This run uses the IHP SG13G2 PDK with a modified .lib file. The gates' delay, capacitance and power values were changed, so the results differ from those of the original IHP SG13G2. The other PDK files (.lef, .gds, wire RC) are unchanged.

[src/rtl/pes_elc_pkg.sv]
// Shared definitions for the SCAN elevator car controller.
//   - elc_state_t : controller state encoding (IDLE, MOVE, DOOR_OPEN)
//   - DIR_UP / DIR_DOWN : direction encoding
//   - floor_span(): above/below masks for a one-hot floor position
// Masks are computed at ELC_MAX_FLOORS width. Callers zero-extend their
// vectors to that width, so NUM_FLOORS must not exceed ELC_MAX_FLOORS.
package pes_elc_pkg;

    typedef enum logic [1:0] {
        IDLE      = 2'd0,
        MOVE      = 2'd1,
        DOOR_OPEN = 2'd2
    } elc_state_t;

    localparam logic DIR_UP   = 1'b1;
    localparam logic DIR_DOWN = 1'b0;

    localparam int ELC_MAX_FLOORS = 32;

    typedef struct packed {
        logic [ELC_MAX_FLOORS-1:0] above;
        logic [ELC_MAX_FLOORS-1:0] below;
    } elc_span_t;

    // For a one-hot position, below is every lower bit and above is every
    // higher bit. The position bit itself belongs to neither mask.
    function automatic elc_span_t floor_span(input logic [ELC_MAX_FLOORS-1:0] pos);
        elc_span_t span;
        span.below = pos - {{(ELC_MAX_FLOORS-1){1'b0}}, 1'b1};
        span.above = ~(span.below | pos);
        return span;
    endfunction

endpackage

[src/rtl/pes_elc_req_sched.sv]
// Combinational request scheduler for the SCAN elevator controller.
// Ports:
//   i_pending   : outstanding floor requests
//   i_cur_floor : one-hot current floor
//   i_direction : travel direction (DIR_UP / DIR_DOWN)
//   o_hit_here  : a request is pending at the current floor
//   o_any_ahead : a request is pending in the travel direction
//   o_any_behind: a request is pending against the travel direction
module pes_elc_req_sched
    import pes_elc_pkg::*;
#(
    parameter int NUM_FLOORS = 8
) (
    input  logic [NUM_FLOORS-1:0] i_pending,
    input  logic [NUM_FLOORS-1:0] i_cur_floor,
    input  logic                  i_direction,
    output logic                  o_hit_here,
    output logic                  o_any_ahead,
    output logic                  o_any_behind
);

    logic [ELC_MAX_FLOORS-1:0] w_pend_ext;
    logic [ELC_MAX_FLOORS-1:0] w_cur_ext;
    elc_span_t                 w_span;
    logic                      w_any_above;
    logic                      w_any_below;

    assign w_pend_ext  = ELC_MAX_FLOORS'(i_pending);
    assign w_cur_ext   = ELC_MAX_FLOORS'(i_cur_floor);
    assign w_span      = floor_span(w_cur_ext);

    assign w_any_above = |(w_pend_ext & w_span.above);
    assign w_any_below = |(w_pend_ext & w_span.below);

    assign o_hit_here   = |(i_pending & i_cur_floor);
    assign o_any_ahead  = (i_direction == DIR_UP) ? w_any_above : w_any_below;
    assign o_any_behind = (i_direction == DIR_UP) ? w_any_below : w_any_above;

endmodule

[src/rtl/pes_elevator_scan.sv]
// SCAN (sweep) elevator car controller.
// Requests accumulate in a pending mask and are served in sweep order.
// The car moves one floor every MOVE_CYCLES cycles. The door dwells for
// DOOR_CYCLES cycles, and that dwell is extended while an alert is active.
// Ports:
//   clk, reset     : clock, synchronous active-high reset
//   req_valid/mask : floor request capture
//   over_time      : door obstructed / held too long
//   over_weight    : load exceeds limit
//   cur_floor      : one-hot floor position
//   direction      : 1 = up, 0 = down
//   moving         : car in motion
//   door_open      : door open
//   arrived        : single-cycle pulse on stopping at a requested floor
//   pending        : outstanding requests
//   door_alert     : registered over_time, only while idle or door open
//   weight_alert   : registered over_weight, only while idle or door open
module pes_elevator_scan
    import pes_elc_pkg::*;
#(
    parameter int NUM_FLOORS  = 8,
    parameter int MOVE_CYCLES = 2,
    parameter int DOOR_CYCLES = 4
) (
    input  logic                  clk,
    input  logic                  reset,
    input  logic                  req_valid,
    input  logic [NUM_FLOORS-1:0] req_mask,
    input  logic                  over_time,
    input  logic                  over_weight,
    output logic [NUM_FLOORS-1:0] cur_floor,
    output logic                  direction,
    output logic                  moving,
    output logic                  door_open,
    output logic                  arrived,
    output logic [NUM_FLOORS-1:0] pending,
    output logic                  door_alert,
    output logic                  weight_alert
);

    localparam int MCW = (MOVE_CYCLES > 1) ? $clog2(MOVE_CYCLES) : 1;
    localparam int DCW = (DOOR_CYCLES > 1) ? $clog2(DOOR_CYCLES) : 1;
    localparam logic [MCW-1:0]        MOVE_LAST  = MCW'(MOVE_CYCLES - 1);
    localparam logic [MCW-1:0]        MOVE_ONE   = MCW'(1);
    localparam logic [MCW-1:0]        MOVE_ZERO  = MCW'(0);
    localparam logic [DCW-1:0]        DOOR_LOAD  = DCW'(DOOR_CYCLES - 1);
    localparam logic [DCW-1:0]        DOOR_ONE   = DCW'(1);
    localparam logic [DCW-1:0]        DOOR_ZERO  = DCW'(0);
    localparam logic [NUM_FLOORS-1:0] FLOOR_ZERO = {NUM_FLOORS{1'b0}};
    localparam logic [NUM_FLOORS-1:0] FLOOR_BOT  = {{(NUM_FLOORS-1){1'b0}}, 1'b1};

    elc_state_t            r_state;
    logic [NUM_FLOORS-1:0] r_cur_floor;
    logic                  r_dir;
    logic [NUM_FLOORS-1:0] r_pending;
    logic [MCW-1:0]        r_move_cnt;
    logic [DCW-1:0]        r_door_cnt;
    logic                  r_moving;
    logic                  r_door_open;
    logic                  r_arrived;
    logic                  r_door_alert;
    logic                  r_weight_alert;

    logic [NUM_FLOORS-1:0] w_req;
    logic [NUM_FLOORS-1:0] w_next_floor;
    logic                  w_alert;
    logic                  w_here_req;
    logic                  w_hit_here;
    logic                  w_any_ahead;
    logic                  w_any_behind;

    assign w_req        = req_valid ? req_mask : FLOOR_ZERO;
    assign w_next_floor = (r_dir == DIR_UP) ? (r_cur_floor << 1) : (r_cur_floor >> 1);
    assign w_alert      = over_time | over_weight;
    assign w_here_req   = |(w_req & r_cur_floor);

    pes_elc_req_sched #(
        .NUM_FLOORS (NUM_FLOORS)
    ) u_sched (
        .i_pending    (r_pending),
        .i_cur_floor  (r_cur_floor),
        .i_direction  (r_dir),
        .o_hit_here   (w_hit_here),
        .o_any_ahead  (w_any_ahead),
        .o_any_behind (w_any_behind)
    );

    // Controller FSM: position, direction, request mask, counters and flags.
    always_ff @(posedge clk) begin
        if (reset) begin
            r_state        <= IDLE;
            r_cur_floor    <= FLOOR_BOT;
            r_dir          <= DIR_UP;
            r_pending      <= FLOOR_ZERO;
            r_move_cnt     <= MOVE_ZERO;
            r_door_cnt     <= DOOR_ZERO;
            r_moving       <= 1'b0;
            r_door_open    <= 1'b0;
            r_arrived      <= 1'b0;
            r_door_alert   <= 1'b0;
            r_weight_alert <= 1'b0;
        end else begin
            r_arrived      <= 1'b0;
            // Alerts reflect the state the car is in while they are sampled.
            r_door_alert   <= over_time   & (r_state != MOVE);
            r_weight_alert <= over_weight & (r_state != MOVE);
            case (r_state)
                IDLE: begin
                    if (w_alert) begin
                        r_state     <= DOOR_OPEN;
                        r_door_open <= 1'b1;
                        r_door_cnt  <= DOOR_LOAD;
                        r_pending   <= r_pending | w_req;
                    end else if (w_hit_here) begin
                        // Serving this floor: a same-edge request for it is absorbed.
                        r_state     <= DOOR_OPEN;
                        r_door_open <= 1'b1;
                        r_door_cnt  <= DOOR_LOAD;
                        r_arrived   <= 1'b1;
                        r_pending   <= (r_pending | w_req) & ~r_cur_floor;
                    end else if (w_any_ahead) begin
                        r_state     <= MOVE;
                        r_moving    <= 1'b1;
                        r_move_cnt  <= MOVE_ZERO;
                        r_pending   <= r_pending | w_req;
                    end else if (w_any_behind) begin
                        // Reversal happens only here, never mid-sweep.
                        r_dir       <= ~r_dir;
                        r_state     <= MOVE;
                        r_moving    <= 1'b1;
                        r_move_cnt  <= MOVE_ZERO;
                        r_pending   <= r_pending | w_req;
                    end else begin
                        r_pending   <= r_pending | w_req;
                    end
                end
                MOVE: begin
                    if (r_move_cnt == MOVE_LAST) begin
                        r_move_cnt  <= MOVE_ZERO;
                        r_cur_floor <= w_next_floor;
                        if (|(r_pending & w_next_floor)) begin
                            r_state     <= DOOR_OPEN;
                            r_moving    <= 1'b0;
                            r_door_open <= 1'b1;
                            r_door_cnt  <= DOOR_LOAD;
                            r_arrived   <= 1'b1;
                            r_pending   <= (r_pending | w_req) & ~w_next_floor;
                        end else begin
                            r_pending   <= r_pending | w_req;
                        end
                    end else begin
                        r_move_cnt <= r_move_cnt + MOVE_ONE;
                        r_pending  <= r_pending | w_req;
                    end
                end
                DOOR_OPEN: begin
                    // The door is already open here, so a call for this floor is served directly.
                    r_pending <= (r_pending | w_req) & ~r_cur_floor;
                    if (w_alert || w_here_req) begin
                        r_door_cnt <= DOOR_LOAD;
                    end else if (r_door_cnt == DOOR_ZERO) begin
                        r_state     <= IDLE;
                        r_door_open <= 1'b0;
                    end else begin
                        r_door_cnt <= r_door_cnt - DOOR_ONE;
                    end
                end
                default: begin
                    r_state     <= IDLE;
                    r_moving    <= 1'b0;
                    r_door_open <= 1'b0;
                    r_move_cnt  <= MOVE_ZERO;
                    r_door_cnt  <= DOOR_ZERO;
                end
            endcase
        end
    end

    assign cur_floor    = r_cur_floor;
    assign direction    = r_dir;
    assign moving       = r_moving;
    assign door_open    = r_door_open;
    assign arrived      = r_arrived;
    assign pending      = r_pending;
    assign door_alert   = r_door_alert;
    assign weight_alert = r_weight_alert;

endmodule

[config.mk]
export PLATFORM = ihp-sg13g2
export DESIGN_NAME = pes_elevator_scan
export DESIGN_NICKNAME = d
export VERILOG_FILES = /design/src/rtl/pes_elc_pkg.sv /design/src/rtl/pes_elc_req_sched.sv /design/src/rtl/pes_elevator_scan.sv
export SDC_FILE = /design/constraint.sdc
export NUM_CORES = 1
export LEC_CHECK = 0
export BUFFER_PORTS_ARGS = -buffer_cell sg13g2_buf_2
export CAP_MARGIN = 20
export CORE_MARGIN = 22
export CORE_UTILIZATION = 55
export CTS_CLUSTER_DIAMETER = 150
export DETAILED_ROUTE_END_ITERATION = 10
export LIB_FILES = /design/modified/sg13g2_stdcell_typ_1p20V_25C.lib
export PLACE_DENSITY = 0.78
export SLEW_MARGIN = 20
export SYNTH_ARGS = -nofsm -noshare
export SYNTH_HDL_FRONTEND = slang
export SYNTH_HIERARCHICAL = 1
export SYNTH_SLANG_ARGS = --single-unit
[constraint.sdc]
create_clock -name clk -period 2.4 [get_ports clk]
set_input_delay 0 -clock clk [delete_from_list [all_inputs] [get_ports clk]]
set_output_delay 0 -clock clk [all_outputs]
set_load 0.02 [all_outputs]
[ihp-sg13g2_excerpts/config.mk]
# Some lines of ihp-sg13g2/config.mk
# A value set with ?= is a default, which the design's own settings replace.
export DONT_USE_CELLS += \
sg13g2_lgcp_1 \
sg13g2_sighold \
sg13g2_slgcp_1 \
sg13g2_dfrbp_2
export MIN_ROUTING_LAYER    ?= Metal2
export MAX_ROUTING_LAYER    ?= Metal5
[ihp-sg13g2_excerpts/tech.lef]
# Some lines of ihp-sg13g2/lef/sg13g2_tech.lef
LAYER Metal1
  TYPE ROUTING ;
  DIRECTION HORIZONTAL ;
  PITCH 0.42 ;
  WIDTH 0.16 ;
END Metal1
LAYER Metal2
  TYPE ROUTING ;
  DIRECTION VERTICAL ;
  PITCH 0.48 ;
  WIDTH 0.20 ;
END Metal2
LAYER Metal3
  TYPE ROUTING ;
  DIRECTION HORIZONTAL ;
  PITCH 0.42 ;
  WIDTH 0.20 ;
END Metal3
LAYER Metal4
  TYPE ROUTING ;
  DIRECTION VERTICAL ;
  PITCH 0.48 ;
  WIDTH 0.20 ;
END Metal4
LAYER Metal5
  TYPE ROUTING ;
  DIRECTION HORIZONTAL ;
  PITCH 0.42 ;
  WIDTH 0.20 ;
END Metal5
# Some lines of ihp-sg13g2/lef/sg13g2_stdcell.lef
SITE CoreSite
  CLASS CORE ;
  SIZE 0.48 BY 3.78 ;
END CoreSite
[ihp-sg13g2_excerpts/setRC.tcl]
# Some lines of ihp-sg13g2/setRC.tcl
# Resistance in kohm and capacitance in pF, per um of wire. Final timing uses extracted values instead.
set_layer_rc -layer Metal2 -resistance 2.53519E-03 -capacitance 1.69121E-04
set_layer_rc -layer Metal3 -resistance 1.54329E-03 -capacitance 1.82832E-04
set_layer_rc -layer Metal4 -resistance 6.31424E-04 -capacitance 1.66454E-04
set_layer_rc -layer Metal5 -resistance 6.84051E-04 -capacitance 8.57431E-05
set_wire_rc -signal -resistance 2.07259E-03 -capacitance 1.73072E-04
set_wire_rc -clock -resistance 2.48603E-03 -capacitance 1.44812E-04
[ihp-sg13g2_excerpts/modified/cells.lib]
/* Modified .lib (not the original IHP SG13G2 values) */
/* An excerpt, not the whole library; the values are the modified ones that the flow read. It holds,
   for a selection of cell families, the type with the most total area after synthesis. It also
   covers part of the worst setup path after layout. Delay tables are given for some arcs of that
   path, cut to the rows and columns near its slews and loads. Of an arc's conditions, only those
   that set its delay on the path are kept. Further tables are examples, with their first few index
   points only. Other cells, attributes and tables are omitted. */
/* /design/modified/sg13g2_stdcell_typ_1p20V_25C.lib (modified) */
library (sg13g2_stdcell_typ_1p20V_25C) {
  delay_model : table_lookup;
  capacitive_load_unit (1,pf);
  leakage_power_unit : "1pW";
  time_unit : "1ns";
  voltage_unit : "1V";
  input_threshold_pct_fall : 50;
  input_threshold_pct_rise : 50;
  nom_voltage : 1.2;
  output_threshold_pct_fall : 50;
  output_threshold_pct_rise : 50;
  slew_lower_threshold_pct_fall : 20;
  slew_lower_threshold_pct_rise : 20;
  slew_upper_threshold_pct_fall : 80;
  slew_upper_threshold_pct_rise : 80;
  power_lut_template (POWER_7x7ds1) {
    variable_1 : input_transition_time;
    variable_2 : total_output_net_capacitance;
  }
  lu_table_template (TIMING_DELAY_7x7ds1) {
    variable_1 : input_net_transition;
    variable_2 : total_output_net_capacitance;
  }
  power_lut_template (passive_POWER_7x1ds1) {
    variable_1 : input_transition_time;
  }
  cell (sg13g2_a21oi_1) {
    area : 9.072;
    pin (Y) {
      direction : "output";
      function : "!((A1*A2)+B1)";
      max_capacitance : 0.3;
      timing () {
        related_pin : "B1";
        timing_sense : negative_unate;
        timing_type : combinational;
        when : "(A1 * !A2)";
        cell_rise (TIMING_DELAY_7x7ds1) {
          index_1 ("0.0186, 0.0966");
          index_2 ("0.001, 0.0234, 0.039");
          values ( \
            "0.036729, 0.147642, 0.222822", \
            "0.0593236, 0.176889, 0.252274" \
          );
        }
      }
    }
    pin (A1) {
      direction : "input";
      capacitance : 0.00247141;
    }
    pin (A2) {
      direction : "input";
      capacitance : 0.00250058;
    }
    pin (B1) {
      direction : "input";
      capacitance : 0.0023602;
    }
  }
  cell (sg13g2_a221oi_1) {
    area : 14.5152;
    cell_leakage_power : 250.991;
    pin (Y) {
      direction : "output";
      function : "!((A1*A2)+(B1*B2)+C1)";
      max_capacitance : 0.3;
      internal_power () {
        related_pin : "C1";
        rise_power (POWER_7x7ds1) {
          index_1 ("0.0186, 0.0966, 0.174");
          index_2 ("0.001, 0.0234, 0.039");
          values ( \
            "0.00349054, 0.00378321, 0.00378418", \
            "0.00335634, 0.00355937, 0.00359176", \
            "0.00348241, 0.00356401, 0.00353603" \
          );
        }
      }
    }
    pin (A1) {
      direction : "input";
      capacitance : 0.00243257;
    }
    pin (A2) {
      direction : "input";
      capacitance : 0.00246203;
    }
    pin (B1) {
      direction : "input";
      capacitance : 0.00239811;
    }
    pin (B2) {
      direction : "input";
      capacitance : 0.00247688;
    }
    pin (C1) {
      direction : "input";
      capacitance : 0.00234184;
    }
  }
  cell (sg13g2_and2_1) {
    area : 9.072;
    cell_leakage_power : 295.862;
    pin (X) {
      direction : "output";
      function : "(A*B)";
      max_capacitance : 0.3;
      timing () {
        related_pin : "A";
        timing_sense : positive_unate;
        timing_type : combinational;
        cell_rise (TIMING_DELAY_7x7ds1) {
          index_1 ("0.0186, 0.0966");
          index_2 ("0.001, 0.0234, 0.039");
          values ( \
            "0.0556899, 0.113469, 0.150179", \
            "0.0827292, 0.141326, 0.177972" \
          );
        }
      }
    }
    pin (A) {
      direction : "input";
      capacitance : 0.00256799;
    }
    pin (B) {
      direction : "input";
      capacitance : 0.00256148;
    }
  }
  cell (sg13g2_buf_1) {
    area : 7.2576;
    cell_leakage_power : 231.666;
    pin (X) {
      direction : "output";
      function : "A";
      max_capacitance : 0.3;
      timing () {
        related_pin : "A";
        timing_sense : positive_unate;
        timing_type : combinational;
        cell_fall (TIMING_DELAY_7x7ds1) {
          index_1 ("0.0186, 0.0966, 0.174");
          index_2 ("0.0234, 0.039");
          values ( \
            "0.104654, 0.138491", \
            "0.137872, 0.171772", \
            "0.15856, 0.192566" \
          );
        }
      }
    }
    pin (A) {
      direction : "input";
      capacitance : 0.00183335;
    }
  }
  cell (sg13g2_dfrbpq_1) {
    area : 48.9888;
    cell_leakage_power : 816.826;
    pin (Q) {
      direction : "output";
      function : "IQ";
      max_capacitance : 0.3;
      timing () {
        related_pin : "CLK";
        timing_sense : non_unate;
        timing_type : rising_edge;
        cell_fall (TIMING_DELAY_7x7ds1) {
          index_1 ("0.0186, 0.0966");
          index_2 ("0.001, 0.0234");
          values ( \
            "0.148114, 0.200753", \
            "0.184218, 0.236979" \
          );
        }
      }
    }
    pin (CLK) {
      direction : "input";
      capacitance : 0.00229883;
      internal_power () {
        rise_power (passive_POWER_7x1ds1) {
          index_1 ("0.0186, 0.0966");
          values ( \
            "0.00883744, 0.0085284" \
          );
        }
      }
    }
    pin (D) {
      direction : "input";
      capacitance : 0.00117828;
    }
    pin (RESET_B) {
      direction : "input";
      capacitance : 0.00422193;
    }
    ff (IQ,IQN) {
      clear : "RESET_B'";
      clocked_on : "CLK";
      next_state : "D";
    }
  }
  cell (sg13g2_inv_1) {
    area : 5.4432;
    cell_leakage_power : 120.336;
    pin (Y) {
      direction : "output";
      function : "!(A)";
      max_capacitance : 0.3;
      timing () {
        related_pin : "A";
        timing_sense : negative_unate;
        timing_type : combinational;
        cell_rise (TIMING_DELAY_7x7ds1) {
          index_1 ("0.0186, 0.0966");
          index_2 ("0.001, 0.0234, 0.039");
          values ( \
            "0.0271454, 0.112064, 0.169141", \
            "0.0525801, 0.16814, 0.227491" \
          );
        }
      }
    }
    pin (A) {
      direction : "input";
      capacitance : 0.00215059;
    }
  }
  cell (sg13g2_mux2_1) {
    area : 18.144;
    cell_leakage_power : 588.75;
    pin (X) {
      direction : "output";
      function : "(!S*A0)+(S*A1)";
      max_capacitance : 0.3;
      timing () {
        related_pin : "A0";
        timing_sense : positive_unate;
        timing_type : combinational;
        cell_rise (TIMING_DELAY_7x7ds1) {
          index_1 ("0.0186, 0.0966, 0.174");
          index_2 ("0.001, 0.0234");
          values ( \
            "0.074652, 0.141382", \
            "0.108209, 0.175254", \
            "0.131045, 0.198933" \
          );
        }
      }
    }
    pin (A0) {
      direction : "input";
      capacitance : 0.00228005;
    }
    pin (A1) {
      direction : "input";
      capacitance : 0.00236538;
    }
    pin (S) {
      direction : "input";
      capacitance : 0.00414125;
    }
  }
  cell (sg13g2_nand2_1) {
    area : 7.2576;
    cell_leakage_power : 164.116;
    pin (Y) {
      direction : "output";
      function : "!(A*B)";
      max_capacitance : 0.3;
    }
    pin (A) {
      direction : "input";
      capacitance : 0.00227988;
    }
    pin (B) {
      direction : "input";
      capacitance : 0.00235271;
    }
  }
  cell (sg13g2_nand4_1) {
    area : 10.8864;
    pin (Y) {
      direction : "output";
      function : "!(A*B*C*D)";
      max_capacitance : 0.3;
      timing () {
        related_pin : "D";
        timing_sense : negative_unate;
        timing_type : combinational;
        cell_rise (TIMING_DELAY_7x7ds1) {
          index_1 ("0.0186, 0.0966");
          index_2 ("0.001, 0.0234");
          values ( \
            "0.0304174, 0.0891032", \
            "0.0601449, 0.128122" \
          );
        }
      }
    }
    pin (A) {
      direction : "input";
      capacitance : 0.00226811;
    }
    pin (B) {
      direction : "input";
      capacitance : 0.00237817;
    }
    pin (C) {
      direction : "input";
      capacitance : 0.00239297;
    }
    pin (D) {
      direction : "input";
      capacitance : 0.00236948;
    }
  }
  cell (sg13g2_nor2_1) {
    area : 7.2576;
    cell_leakage_power : 141.799;
    pin (Y) {
      direction : "output";
      function : "!(A+B)";
      max_capacitance : 0.3;
      timing () {
        related_pin : "A";
        timing_sense : negative_unate;
        timing_type : combinational;
        cell_fall (TIMING_DELAY_7x7ds1) {
          index_1 ("0.0186, 0.0966, 0.174");
          index_2 ("0.001, 0.0234");
          values ( \
            "0.0269073, 0.0820257", \
            "0.0550373, 0.131874", \
            "0.0711688, 0.16975" \
          );
        }
      }
      internal_power () {
        related_pin : "B";
        rise_power (POWER_7x7ds1) {
          index_1 ("0.0186, 0.0966, 0.174");
          index_2 ("0.001, 0.0234, 0.039");
          values ( \
            "0.00294143, 0.0034916, 0.0034949", \
            "0.00283158, 0.00315806, 0.00320483", \
            "0.0030345, 0.00312893, 0.003154" \
          );
        }
      }
    }
    pin (A) {
      direction : "input";
      capacitance : 0.00215888;
    }
    pin (B) {
      direction : "input";
      capacitance : 0.00207253;
    }
  }
  cell (sg13g2_o21ai_1) {
    area : 9.072;
    cell_leakage_power : 188.694;
    pin (Y) {
      direction : "output";
      function : "!((A1+A2)*B1)";
      max_capacitance : 0.3;
      timing () {
        related_pin : "A2";
        timing_sense : negative_unate;
        timing_type : combinational;
        cell_rise (TIMING_DELAY_7x7ds1) {
          index_1 ("0.0186, 0.0966");
          index_2 ("0.001, 0.0234, 0.039");
          values ( \
            "0.086556, 0.320219, 0.479129", \
            "0.130088, 0.372948, 0.53238" \
          );
        }
      }
    }
    pin (A1) {
      direction : "input";
      capacitance : 0.00313554;
    }
    pin (A2) {
      direction : "input";
      capacitance : 0.00310676;
    }
    pin (B1) {
      direction : "input";
      capacitance : 0.00298496;
    }
  }
  cell (sg13g2_or2_1) {
    area : 9.072;
    cell_leakage_power : 199.917;
    pin (X) {
      direction : "output";
      function : "(A+B)";
      max_capacitance : 0.3;
    }
    pin (A) {
      direction : "input";
      capacitance : 0.00204906;
    }
    pin (B) {
      direction : "input";
      capacitance : 0.00190661;
    }
  }
  cell (sg13g2_or4_1) {
    area : 14.5152;
    pin (X) {
      direction : "output";
      function : "(A+B+C+D)";
      max_capacitance : 0.3;
      timing () {
        related_pin : "D";
        timing_sense : positive_unate;
        timing_type : combinational;
        cell_fall (TIMING_DELAY_7x7ds1) {
          index_1 ("0.0966, 0.174, 0.3294");
          index_2 ("0.001, 0.0234");
          values ( \
            "0.136592, 0.207995", \
            "0.156249, 0.227979", \
            "0.187589, 0.260607" \
          );
        }
      }
    }
    pin (A) {
      direction : "input";
      capacitance : 0.00214792;
    }
    pin (B) {
      direction : "input";
      capacitance : 0.00207263;
    }
    pin (C) {
      direction : "input";
      capacitance : 0.00204544;
    }
    pin (D) {
      direction : "input";
      capacitance : 0.0019773;
    }
  }
  cell (sg13g2_tiehi) {
    area : 7.2576;
    cell_leakage_power : 129.487;
    pin (L_HI) {
      direction : "output";
      function : "1";
    }
  }
  cell (sg13g2_xor2_1) {
    area : 14.5152;
    cell_leakage_power : 513.791;
    pin (X) {
      direction : "output";
      function : "(A^B)";
      max_capacitance : 0.3;
      timing () {
        related_pin : "A";
        timing_sense : non_unate;
        timing_type : combinational;
        cell_rise (TIMING_DELAY_7x7ds1) {
          index_1 ("0.0186, 0.0966, 0.174");
          index_2 ("0.001, 0.0234, 0.039");
          values ( \
            "0.0510918, 0.16588, 0.244499", \
            "0.0759855, 0.194677, 0.273551", \
            "0.0912195, 0.218918, 0.298453" \
          );
        }
      }
    }
    pin (A) {
      direction : "input";
      capacitance : 0.00494093;
    }
    pin (B) {
      direction : "input";
      capacitance : 0.00441662;
    }
  }
}
The following results are with the modified .lib, not the original.
=== The excerpt's cells in the synthesized netlist ===
{| class="wikitable"
|+ Cells by type
! cell !! number !! area (sq um)
|-
| dfrbpq_1 || 27 || 1322.7
|-
| nor2_1 || 28 || 203.2
|-
| a221oi_1 || 12 || 174.2
|-
| a21oi_1 || 18 || 163.3
|-
| mux2_1 || 8 || 145.2
|-
| or2_1 || 11 || 99.8
|-
| nand2_1 || 13 || 94.3
|-
| o21ai_1 || 10 || 90.7
|-
| and2_1 || 7 || 63.5
|-
| nand4_1 || 5 || 54.4
|-
| inv_1 || 7 || 38.1
|-
| buf_1 || 4 || 29.0
|-
| or4_1 || 1 || 14.5
|-
| xor2_1 || 1 || 14.5
|-
| tiehi || 1 || 7.3
|-
| other types (19) || 61 || 674.5
|-
| all cells || 214 || 3189.2
|}

=== Worst setup path after layout, arc by arc ===
With extracted wires. A load is pins plus wire; the timer also models wire resistance, so a delay can differ from the table's value at that load.

* Kind: reg2reg
* Launch clock arrival: 0.1825 ns

{| class="wikitable"
|+ Arc by arc
! cell !! arc !! edge in and out !! wire delay to the input (ns) !! input transition (ns) !! fanout !! output load (pF) !! cell delay (ns)
|-
| dfrbpq_1 || CLK to Q || rise to fall || 0.0000 || 0.0482 || 6 || 0.0210 || 0.2086
|-
| buf_1 || A to X || fall to fall || 0.0002 || 0.0691 || 8 || 0.0332 || 0.1473
|-
| or4_1 || D to X || fall to fall || 0.0001 || 0.1052 || 4 || 0.0169 || 0.1893
|-
| o21ai_1 || A2 to Y || fall to rise || 0.0002 || 0.0722 || 1 || 0.0037 || 0.1451
|-
| o21ai_1 || B1 to Y || rise to fall || 0.0000 || 0.1187 || 1 || 0.0039 || 0.1033
|-
| nand4_1 || D to Y || fall to rise || 0.0000 || 0.0786 || 2 || 0.0064 || 0.0691
|-
| mux2_1 || A0 to X || rise to rise || 0.0000 || 0.0529 || 2 || 0.0068 || 0.1066
|-
| nor2_1 || A to Y || rise to fall || 0.0001 || 0.0430 || 1 || 0.0025 || 0.0399
|-
| nor2b_1 || A to Y || fall to rise || 0.0000 || 0.0252 || 3 || 0.0138 || 0.1212
|-
| o21ai_1 || A2 to Y || rise to fall || 0.0002 || 0.1371 || 1 || 0.0040 || 0.1254
|-
| a21oi_1 || B1 to Y || fall to rise || 0.0000 || 0.0749 || 1 || 0.0029 || 0.0627
|}

* Data arrival time: 1.5022 ns
* Data required time: 2.4643 ns
* Path slack: 0.9621 ns

The following results are with the modified .lib, not the original.
==> impl_results.md <==
* Status: finished clean
* Clock sinks at 27
* Drt wl/cell at 24.7 um
* Number of DRC markers in iteration 0 at 201
* CTS Buffer Depth at 2
* Number of max-fanout violations in the final report at 0
* Max_cap viols at 0
* Fill cell count at 298
* Register area at 1320 sq um
* RSZ-0062 raised after global routing: false
* Fmax at 0.695 GHz
* # port buffers at 34
* DRC at 0
* Final hold viol count at 0
* Final Cell Area at 3840 sq um
* WHS Endpoint: r_door_cnt[0]$_SDFFE_PP0P_
* Startpoint Class: flop
* Die area at 14400 sq um
* Avg Vias per Cell at 6.07
* Metal2 WL at 3.35 mm
* CTS root buffer: buf_4
* Synth area leader: dfrbpq_1
* WHS Path Cells at 3
* Worst setup EP type: flop
* Final Max Slew Viols at 0
* R2R Path Start: cur_floor[1]$_SDFFE_PP0P_
* Total power at 858 uW
* Setup violators final at 0
* Gpl congestion at 0.507
* Period utilization at 59.9%
* Worst-path fanout max at 8
* Fraction of layout cells with a size suffix above 1 at 15.4%
* Setup_tns at 0 ps
* CP Data Arrival Time at 1500 ps
* Cells after Synth at 214
* CTS HTree Levels at 2
* Inserted Diodes at 0
* Flop-to-flop setup slack at 960 ps
* Worst-skew pair later-pin latency at 180 ps
* Worst Path Required at 2460 ps
* Critical path's slowest cell: dfrbpq_1
* Worst path cell trace: buf_1 -> or4_1 -> o21ai_1 -> o21ai_1 -> nand4_1 -> mux2_1 -> nor2_1 -> nor2b_1 -> o21ai_1 -> a21oi_1
* Top post-synthesis cells by area: dfrbpq_1 (41%), nor2_1 (6.4%), a221oi_1 (5.5%), a21oi_1 (5.1%), mux2_1 (4.6%)
* GR Overflow Total at 0
* Height of the die at 120 um
* # rows at 19
* Syn Std Cell Area at 3190 sq um
* FF+latch count, synth at 27
* Power density over cell area at 223 nW/um^2
* Starting Density at 58.6%
* Area Growth Syn to Fin at 20.5%
* Multi-input logic area at 1750 sq um
* Seq/Total Area, Yosys at 41.5%
* Hpwl dp at 5.75 mm
* Post-layout min period at 1440 ps
* Clk slew on worst S/H paths at 50 ps
* GRT Util Overall at 7.05%
* Vias at 1773
* Critical path's largest stage delay at 210 ps
* Register-to-Register Path Depth at 10
* Crit Path Class: flop to flop
* Tightest Hold Check Type: input pin to flop
* Mean Syn Cell Area at 14.9 sq um
* Metal4 WL at 397 um
* Actual slew at the worst max-slew pin at 358 ps
* CTS tree: built
* Vias in the first global route at 1875
* Drt pass-1 iters at 4
* Setup Skew at 8.09 ps
* Share of Yosys cell area claimed by the top area cell type at 41.5%
* Placement Cell Area at 3730 sq um
* Peak VDD IR at 3.46 mV
* Die width at 120 um
* Pleak at 235 nW
* R2r endpoint: r_state[0]$_SDFFE_PP0P_
* Number of top-level pins at 35
* Drt total wl at 7.21 mm
* Critical Path Most Common Cell: o21ai_1
* Buffer count from post-CTS setup fixing at 0
* Relative slew slack at 85.7%
* First-pass GRT wire length at 11.3 mm
* CTS buffer count at 5
* Hold Path Origin: req_valid
* Ys Warns at 4
* Metal3 wire len at 3.47 mm
* Initial antenna violation count at 0
* Core outline area at 5450 sq um
* Final net count at 306
* # Taps at 0
* Largest net degree at the start of global routing at 9
* Netlist cell types at 34
* ANT nets after route at 0
## report_power, final
| part | total (mW) | switching (mW) | internal [mW] |
|---|---|---|---|
| clock | 0.172 | 0.0834 | 0.0881 |
| sequential | 0.538 | 0.0225 | 0.515 |
| combinational | 0.149 | 0.0814 | 0.0672 |
| total | 0.858 | 0.187 | 0.671 |
## critical path: cells and delay by family, from the launching register on
family	cells	cell delay, ps
flip-flops	1	210
multiplexers	1	110
AO/OA/AOI/OAI	4	440
AND/OR/NAND/NOR	4	420
buffers and inverters	1	150
## state kept, by name (all words and copies together), names as in the netlist
register	flops
arrived	1
cur_floor	8
direction	1
door_alert	1
door_open	1
moving	1
pending	8
r_door_cnt	2
r_move_cnt	1
r_state	2
weight_alert	1
## placed cells by master (no fill, tap or decap)
| master | n |
|---|---|
| and3_1 | 2 |
| nand2b_1 | 5 |
| nor3_1 | 10 |
| a21oi_2 | 1 |
| nand3_1 | 7 |
| nand3b_1 | 1 |
| nand2_2 | 1 |
| nand2_1 | 13 |
| xor2_1 | 1 |
| dlygate4sd3_1 | 2 |
| and4_1 | 2 |
| nor2_2 | 1 |
| o21ai_1 | 10 |
| or2_1 | 11 |
| nor4_2 | 1 |
| a221oi_1 | 12 |
| nor3_2 | 2 |
| nor2b_1 | 6 |
| a22oi_1 | 13 |
| inv_1 | 8 |
| a21o_1 | 4 |
| or3_1 | 1 |
| or4_1 | 1 |
| a21oi_1 | 18 |
| tiehi | 27 |
| buf_4 | 5 |
| and2_1 | 7 |
| dfrbpq_1 | 27 |
| buf_1 | 17 |
| nor4_1 | 1 |
| buf_2 | 34 |
| nand4_1 | 5 |
| nor2_1 | 28 |
| mux2_1 | 8 |
## synthesized netlist by cell type
library cell  instances
buf_4                 1
dfrbpq_1             27
nand3_1               7
nor2b_1               6
mux2_1                8
a21o_1                4
nor3_2                2
a21oi_1              18
or3_1                 1
nor2_1               28
nand2_1              13
a221oi_1             12
and4_1                2
nor4_2                1
buf_1                 4
or4_1                 1
inv_1                 7
a22oi_1              13
xor2_1                1
buf_8                 1
a21oi_2               1
nand4_1               5
nand2b_1              5
tiehi                 1
nand3b_1              1
nor2_2                1
nand2_2               1
nor3_1               10
or2_1                11
nor4_1                1
buf_2                 1
o21ai_1              10
and2_1                7
and3_1                2
## worst max-delay path by stage
stage | cells past startpoint | slack, ps | start | end
2_1_floorplan | 9 | 1170 | cur_floor[5]$_SDFFE_PP0P_ | r_state[0]$_SDFFE_PP0P_
3_3_place_gp | 11 | 1050 | cur_floor[2]$_SDFFE_PP0P_ | r_move_cnt$_SDFFE_PP0P_
3_5_place_dp | 10 | 1000 | cur_floor[1]$_SDFFE_PP0P_ | r_state[0]$_SDFFE_PP0P_
4_1_cts | 10 | 980 | cur_floor[1]$_SDFFE_PP0P_ | r_state[0]$_SDFFE_PP0P_
5_1_grt | 10 | 810 | cur_floor[1]$_SDFFE_PP0P_ | r_state[0]$_SDFFE_PP0P_
6_report | 10 | 960 | cur_floor[1]$_SDFFE_PP0P_ | r_state[0]$_SDFFE_PP0P_
## metrics by stage
| step | setup slack [ps] | utilization (%) | hold WS, ps | instances |
|---|---|---|---|---|
| after floorplan | 1170 | - | 75.7 | 240 |
| after global routing | 805 | 70.6 | 12.8 | 292 |
| after global placement | 1050 | 68.6 | 149 | 284 |
| after CTS | 981 | 70.6 | 3.77 | 292 |
| after detailed placement | 1000 | 68.6 | 151 | 284 |
| final | 962 | 70.6 | 10.9 | 292 |
## cell type report
class	instances	share of cell area, %
Multi-Input combinational cell	172	45.4
Inverter	7	0.991
Sequential cell	27	34.4
Tie cell	27	5.10
Clock buffer	5	1.89
Clock inverter	1	0.142
Timing Repair Buffer	53	12.1
## logic make-up after synthesis
kind of cell           count (synthesis)  share of synthesized area (%)
other                                  1                          0.228
XOR/XNOR                               1                          0.455
flip-flops                            27                           41.5
multiplexers                           8                           4.55
AO/OA/AOI/OAI                         58                           19.9
AND/OR/NAND/NOR                      105                           29.8
buffers and inverters                 14                           3.58
## what timing repair did
item / CTS / global route
endpoints found under the hold margin: 2 / 0
resized for setup: 0 / 0
hold buffers: 2 / 0
## layer usage
layer | part of all wire (%) | GRT usage (%)
Metal2 | 46 | 16.3
Metal3 | 48 | 11.9
Metal4 | 5.5 | 0.601
Metal5 | 0 | 0
Note: power is estimated with default switching activity, not from simulation.
